==> src/rtl/pipe_stage_reg.sv <==
// Two-entry skid-buffer pipeline register with registered in_ready, flush and
// a saturating stall counter. Occupancy is the FSM state itself.
module pipe_stage_reg #(
  parameter int WIDTH = 16,
  parameter int CNT_W = 16
) (
  input  logic             clk,
  input  logic             reset_n,
  input  logic             in_valid,
  output logic             in_ready,
  input  logic [WIDTH-1:0] in_data,
  output logic             out_valid,
  input  logic             out_ready,
  output logic [WIDTH-1:0] out_data,
  input  logic             flush,
  output logic [1:0]       occupancy,
  output logic [CNT_W-1:0] stall_cycles,
  input  logic             clear_stats
);

  typedef enum logic [1:0] {EMPTY = 2'd0, ONE = 2'd1, FULL = 2'd2} state_t;

  state_t           st, st_nxt;
  logic [WIDTH-1:0] skid_data;
  logic             xfer_in, xfer_out;
  logic             load_main, load_skid, main_from_skid;

  // Encoding makes the handshake outputs plain decodes of the state flops.
  assign in_ready  = (st != FULL);
  assign out_valid = (st != EMPTY);
  assign occupancy = st;

  assign xfer_in  = in_valid & in_ready;
  assign xfer_out = out_valid & out_ready;

  always_comb begin
    st_nxt         = st;
    load_main      = 1'b0;
    load_skid      = 1'b0;
    main_from_skid = 1'b0;
    case (st)
      EMPTY: if (xfer_in) begin
        st_nxt    = ONE;
        load_main = 1'b1;
      end
      ONE: case ({xfer_in, xfer_out})
        2'b11:   load_main = 1'b1;
        2'b10: begin
          st_nxt    = FULL;
          load_skid = 1'b1;
        end
        2'b01:   st_nxt = EMPTY;
        default: ;
      endcase
      FULL: if (xfer_out) begin
        st_nxt         = ONE;
        main_from_skid = 1'b1;
      end
      default: st_nxt = EMPTY;
    endcase
    // Data loads on a flush edge are harmless: both valids drop.
    if (flush) st_nxt = EMPTY;
  end

  always_ff @(posedge clk or negedge reset_n) begin
    if (!reset_n) begin
      st        <= EMPTY;
      out_data  <= '0;
      skid_data <= '0;
    end else begin
      st <= st_nxt;
      if (load_main)           out_data <= in_data;
      else if (main_from_skid) out_data <= skid_data;
      if (load_skid)           skid_data <= in_data;
    end
  end

  always_ff @(posedge clk or negedge reset_n) begin
    if (!reset_n)
      stall_cycles <= '0;
    else if (clear_stats)
      stall_cycles <= '0;
    else if (out_valid && !out_ready && !(&stall_cycles))
      stall_cycles <= stall_cycles + CNT_W'(1);
  end

endmodule
==> config.mk <==
export PLATFORM = ihp-sg13g2
export DESIGN_NAME = pipe_stage_reg
export DESIGN_NICKNAME = d
export VERILOG_FILES = /design/src/rtl/pipe_stage_reg.sv
export SDC_FILE = /design/constraint.sdc
export NUM_CORES = 1
export LEC_CHECK = 0
export BUFFER_PORTS_ARGS = -buffer_cell sg13g2_buf_4
export CORE_MARGIN = 25
export CORE_UTILIZATION = 54
export DETAILED_ROUTE_END_ITERATION = 6
export GPL_ROUTABILITY_DRIVEN = 0
export PLACE_DENSITY = 0.86
export SYNTH_ARGS = -nofsm -noshare
export SYNTH_HDL_FRONTEND = slang
export SYNTH_SLANG_ARGS = --single-unit
==> constraint.sdc <==
create_clock -name clk -period 1.39 [get_ports clk]
set_input_delay 0.2085 -clock clk [delete_from_list [all_inputs] [get_ports clk]]
set_output_delay 0.2085 -clock clk [all_outputs]
set_load 0.01 [all_outputs]
# ---- Word level (Yosys, flattened, before mapping)
# Cells that the tools add are included.
# Widths: inputs -> output; s select.
dict set report op_classes {
  n_reduce_logical 10
  eq_ne 9
  bitwise_logic 2
  mux 16
  add_sub_neg 1
}
# op count
set ops {}
lappend ops {{$mux 16} 4}
lappend ops {{$add 16x1->16 const B} 1}
lappend ops {{$reduce_and 16->1} 1}
lappend ops {{$eq 2x2->1 const B} 3}
lappend ops {{$mux 1} 6}
lappend ops {{$mux 2} 3}
lappend ops {{$ne 3x3->1 const B} 2}
lappend ops {{$pmux 2 s3} 1}
lappend ops {{$reduce_bool 2->1} 3}
lappend ops {{$eq 2x1->1 const B} 2}
lappend ops {{$ne 4x3->1 const B} 1}
lappend ops {{$pmux 2 s2} 1}
lappend ops {{$reduce_and 3->1} 1}
lappend ops {{$and 1x1->1} 2}
lappend ops {{$logic_and 1x1->1} 2}
lappend ops {{$logic_not 1->1} 2}
lappend ops {{$logic_not 2->1} 1}
lappend ops {{$ne 2x2->1 const B} 1}
lappend ops {{$pmux 1 s2} 1}
dict set report word_totals {
  word_cells 42
  reg_bits 50
  inputBits 22
}

# ---- Depth between registers and ports, before layout
dict set report depth {
  ltp_word 6
  mapped_depth 6
  ltp_nobuf 4
}

# ---- Least setup slack after synthesis
# No wires, ideal clock.
dict set report synth_timing {
  path_type {reg2reg}
  start {register st[0] (netlist: occupancy[0])}
  end {register stall_cycles[8]}
  arrival_time_ns 0.984
  n_path_buf 2
  setup_slack_ns 0.285
  stages_incl_launch_ff 7
  cell_sequence {dfrbpq_1 -> or2_1 -> buf_1 -> nand3_1 -> buf_2 -> nor4_1 -> mux2_1}
}
dict set report synth_via {
  elab_chain_len 4
}
# item line
set synth_rtl {}
lappend synth_rtl {{start, declared} 23} ;# state_t st, st_nxt;
lappend synth_rtl {{start signal, assigned} 71} ;# st <= st_nxt;
lappend synth_rtl {{$reduce_bool 2->1} 30} ;# assign out_valid = (st != EMPTY);
lappend synth_rtl {{via out_valid} 12} ;# output logic out_valid,
lappend synth_rtl {{$logic_and 1x1->1 (2 in a row)} 83} ;# else if (out_valid && !out_ready && !(&stall_cycles))
lappend synth_rtl {{$reduce_bool 2->1 (no line)} --}
lappend synth_rtl {{end signal, assigned} 84} ;# stall_cycles <= stall_cycles + CNT_W'(1);
lappend synth_rtl {{end, declared} 17} ;# output logic [CNT_W-1:0] stall_cycles,
# The timed path passes the listed nets, and every way through them passes these cells.
# A chain may end at the register's enable or synchronous reset.

# ---- Worst setup path after layout
dict set report layout_timing {
  start {register stall_cycles[8]}
  end {register stall_cycles[0]}
}
dict set report layout_via {
  elab_chain_len 4
}
# item line
set layout_rtl {}
lappend layout_rtl {{$reduce_and 16->1} 83}
lappend layout_rtl {{$logic_not 1->1} 83}
lappend layout_rtl {{$logic_and 1x1->1} 83}
lappend layout_rtl {{$reduce_bool 2->1 (no line)} --}
# No other way between the ends.

==> results by stage <==
Setup path:
- The data required time at the worst endpoint is between 1 and 1.5 ns.
- The worst setup path is launched from a flop.
- Data on the critical path arrives at its endpoint at between 1 and 1.5 ns.
- The cell with the largest stage delay on the worst path is nor4_2.
- The critical path is of the flop to flop type.
- The sum of buffers and inverters on the critical path is 0.
- The cell family with the largest share of critical-path delay is simple AND/OR/NAND/NOR gates.
- The delay of the slowest critical-path stage is 0.33 ns.
- Walking the worst path, the cells encountered are nand4_1 > nor4_2 > a21oi_1 > nor2_1.
- Along the worst path, the maximum fanout reaches 6.
- The worst setup path is captured at a flop.

GRT:
- The combined global-route utilization of all metal layers is 5.972%.
- The number of antenna violations at the first check in global routing is 0.
- The pin count of the biggest net entering global routing is 9.
- The remaining global-route overflow is 0.
- The via count of the first global-routing pass is 1,931.
- The first global-routing pass estimated 13,100 µm of wire.

Clock network:
- The clock tree from TritonCTS is done.
- The tree is rooted in a buf_4.
- Post-CTS repair changed the size of 0 cells.
- The sink count of the clock tree is 50.
- Buffers inserted during clock tree synthesis total 9.
- Clock-pin slew was measured on the worst setup and hold paths at 0.05 ns.
- The clock insertion delay at the later pin of the skew report is 0.23 ns.
- The clock passes through at most 2 buffers.
- The H-tree generated during clock tree synthesis spans 3 levels.

Timing:
- The final count of pins violating max slew was 0.
- On the final layout, the worst clock skew is ~0.0048 ns.
- Setup violations remaining at the end of the flow were counted as 0.
- The number of max-fanout violations in the final report is 0.
- Setup repair after global routing left no endpoint under its margin.
- The final worst-path cycle share is 87.28%.
- The hold violation count in the final report is 0.
- For the pin with the worst max-slew slack, the measured transition is 0.2963 ns.
- The clock period minus worst slack is 1.213 ns.
- Adding up every negative setup slack in the final design gives 0 ns.
- Timing would allow up to 824.2 MHz.
- The smallest setup slack after layout is roughly 0.18 ns.
- The relative slew slack is 88.18%.
- The worst hold margin is between 0.1 and 0.15 ns.

Cells and area:
- The area taken by flip-flops and latches is 2449 µm².
- The layout net count is 306.
- The number of non-filler instances in the completed layout is 288.
- The multi-input logic area is 1745 µm².
- The proportion of layout cells with a drive suffix above 1 is 25.69%.
- The filler cells instantiated in the layout total 341.
- The synthesis-to-layout area growth is 24.99%.
- Cells fill 70.29% of the core in the end.
- The number of diodes added for antenna fixing is 0.

Routing:
- The violation count after the first detailed-route iteration is 88.
- The number of iterations in the first detailed-routing pass is 4.
- The via-per-instance ratio is between 6 and 7.
- The detail route stage leaves a number of antenna-violating nets equal to 0.
- The routed via count is 1,744.
- Dividing the detail-routed wire length by the instance count gives 28.50 µm.
- After detailed routing, the total wire length is 8209 µm.
- The detailed-route DRC error count is 0.

Placed design:
- During placement, the flow inserted port buffers numbering 57.
- Once placement completed, the tool counted placed cells totaling 270.
- Timing analysis after detailed placement gives a worst setup slack of 0.1215 ns.
- The half-perimeter wire length after detailed placement is ~6600 µm.

Synth:
- The sequential fraction of the synthesis area is a little under three fifths.
- The count of mapped cells out of synthesis is 202.
- In this run, synthesis produced a sequential element count of 50.
- Yosys attributes the largest share of cell area to dfrbpq_1, mux2_1, a21oi_1.
- The total standard cell area after synthesis is 4342 µm².
- The most used flip-flop cell after synthesis is dfrbpq_1.
- The synthesized netlist contains 27 unique library cells.
- The share of the synthesized area in the top cell type is 56.41%.
- Of all cell types, the one taking the most synthesized area is dfrbpq_1.
- For this run, the number of Yosys warnings is 1.
- After synthesis, the most frequently instantiated cells are mux2_1, dfrbpq_1, a21oi_1.
- The synthesized net count is 224.
- The leading cell type by number of instances after synthesis is mux2_1.
- The average cell area after synthesis is between 20 and 25 µm².

Power:
- Power spread over the standard cell area amounts to 592.4 nW/µm².
- The analysis attributes to cell leakage a power of 184.6 nW.
- Across the VDD grid, the largest voltage drop is ~5.3 mV.

Floorplan:
- The flow inserted 0 tap cells.
- From left edge to right edge, the die measures 139.7 µm.
- The floorplan has 23 rows.
- The total die area is 19,510 µm².
- The starting density of the core is 56.24%.
- In this run the vertical extent of the chip is 139.7 µm.
- The core region is 7720 µm².
- The I/O pin total is between 50 and 60.

Hold path:
- The tightest min-delay check is of the input pin to flop type.

Status:
- The run finished with clean final reports.

Job:
- Max-cap violations in this run came to 0.
-- final cells by class --
| type | count | share of cell area, % |
|---|---|---|
| clock buffer | 9 | 2.407 |
| multi-input combinational | 133 | 32.16 |
| timing repair buffer | 80 | 18.69 |
| sequential | 50 | 45.14 |
| inverter | 10 | 1.003 |
| clock inverter | 6 | 0.6018 |
-- placed cells by master, fill, tap and decap left out --
cell type	Yosys	layout
nand3b_1	1	1
and2_1	3	3
nand2_2	1	1
a221oi_1	3	3
buf_1	3	18
nor3_1	8	8
nand4_1	3	3
o21ai_1	5	5
and4_1	4	4
a21oi_1	11	11
nor2b_1	7	7
mux2_1	53	53
or3_1	1	1
dfrbpq_1	50	50
buf_4	3	68
a21o_1	1	1
nor2_2	1	1
nor4_2	1	1
buf_2	3	3
nand3_1	7	7
nor2_1	8	8
nor4_1	3	3
or2_1	2	2
nand2b_1	2	2
nand2_1	6	6
inv_1	10	16
and3_1	2	2
-- cells by family after synthesis --
kind of cell,share of synthesized area [%]
and+or+nand+nor,13.41
AOI/OAI and AO/OA,4.639
DFF,56.41
muxes,22.15
buffers and inverters,3.385
-- final timing paths --
path                                              from                          end  slack, ns  cells after the start
max                        stall_cycles[8]$_DFFE_PN0P_  stall_cycles[0]$_DFFE_PN0P_       0.18                      4
min                                              flush     occupancy[0]$_DFFE_PN0P_       0.11                      2
max reg2reg                stall_cycles[8]$_DFFE_PN0P_  stall_cycles[0]$_DFFE_PN0P_       0.18                      4
min reg2reg                   skid_data[2]$_DFFE_PN0P_     skid_data[2]$_DFFE_PN0P_       0.32                      1
max in group asynchronous                      reset_n     skid_data[1]$_DFFE_PN0P_       0.79                      3
min in group asynchronous                      reset_n  stall_cycles[7]$_DFFE_PN0P_       0.18                      1
-- metrics by stage --
stage                     area, µm²  power [W]
after detailed placement       5235   0.002677
after global placement         5235   0.002660
after CTS                      5398   0.003235
after global routing           5427   0.003328
final                          5427   0.003215
after floorplan                4342   0.002465
-- sequential cells by signal (all words and copies together), names as in the netlist --
signal        count
out_data         16
skid_data        16
stall_cycles     16
occupancy         2
-- layer usage --
metal   wire length, µm  track usage (%)  vias to the layer above
Metal2             4447            15.38                      807
Metal1                -                -                      927
Metal4               61                0                        0
Metal5                0                0                        -
Metal3             3701            9.217                       10
-- where the power goes --
part	switching [W]	total [W]	internal (W)
sequential	0.0000719	0.00226	0.00218
combinational	0.000138	0.000392	0.000253
clock	0.000316	0.000568	0.000252
-- timing repair --
| action | CTS | global route |
|---|---|---|
| endpoints found under the setup margin | 0 | 1 |
| setup buffers | 0 | 3 |
| hold buffers | 0 | 0 |
No activity file was read; power rests on OpenSTA's default activity.
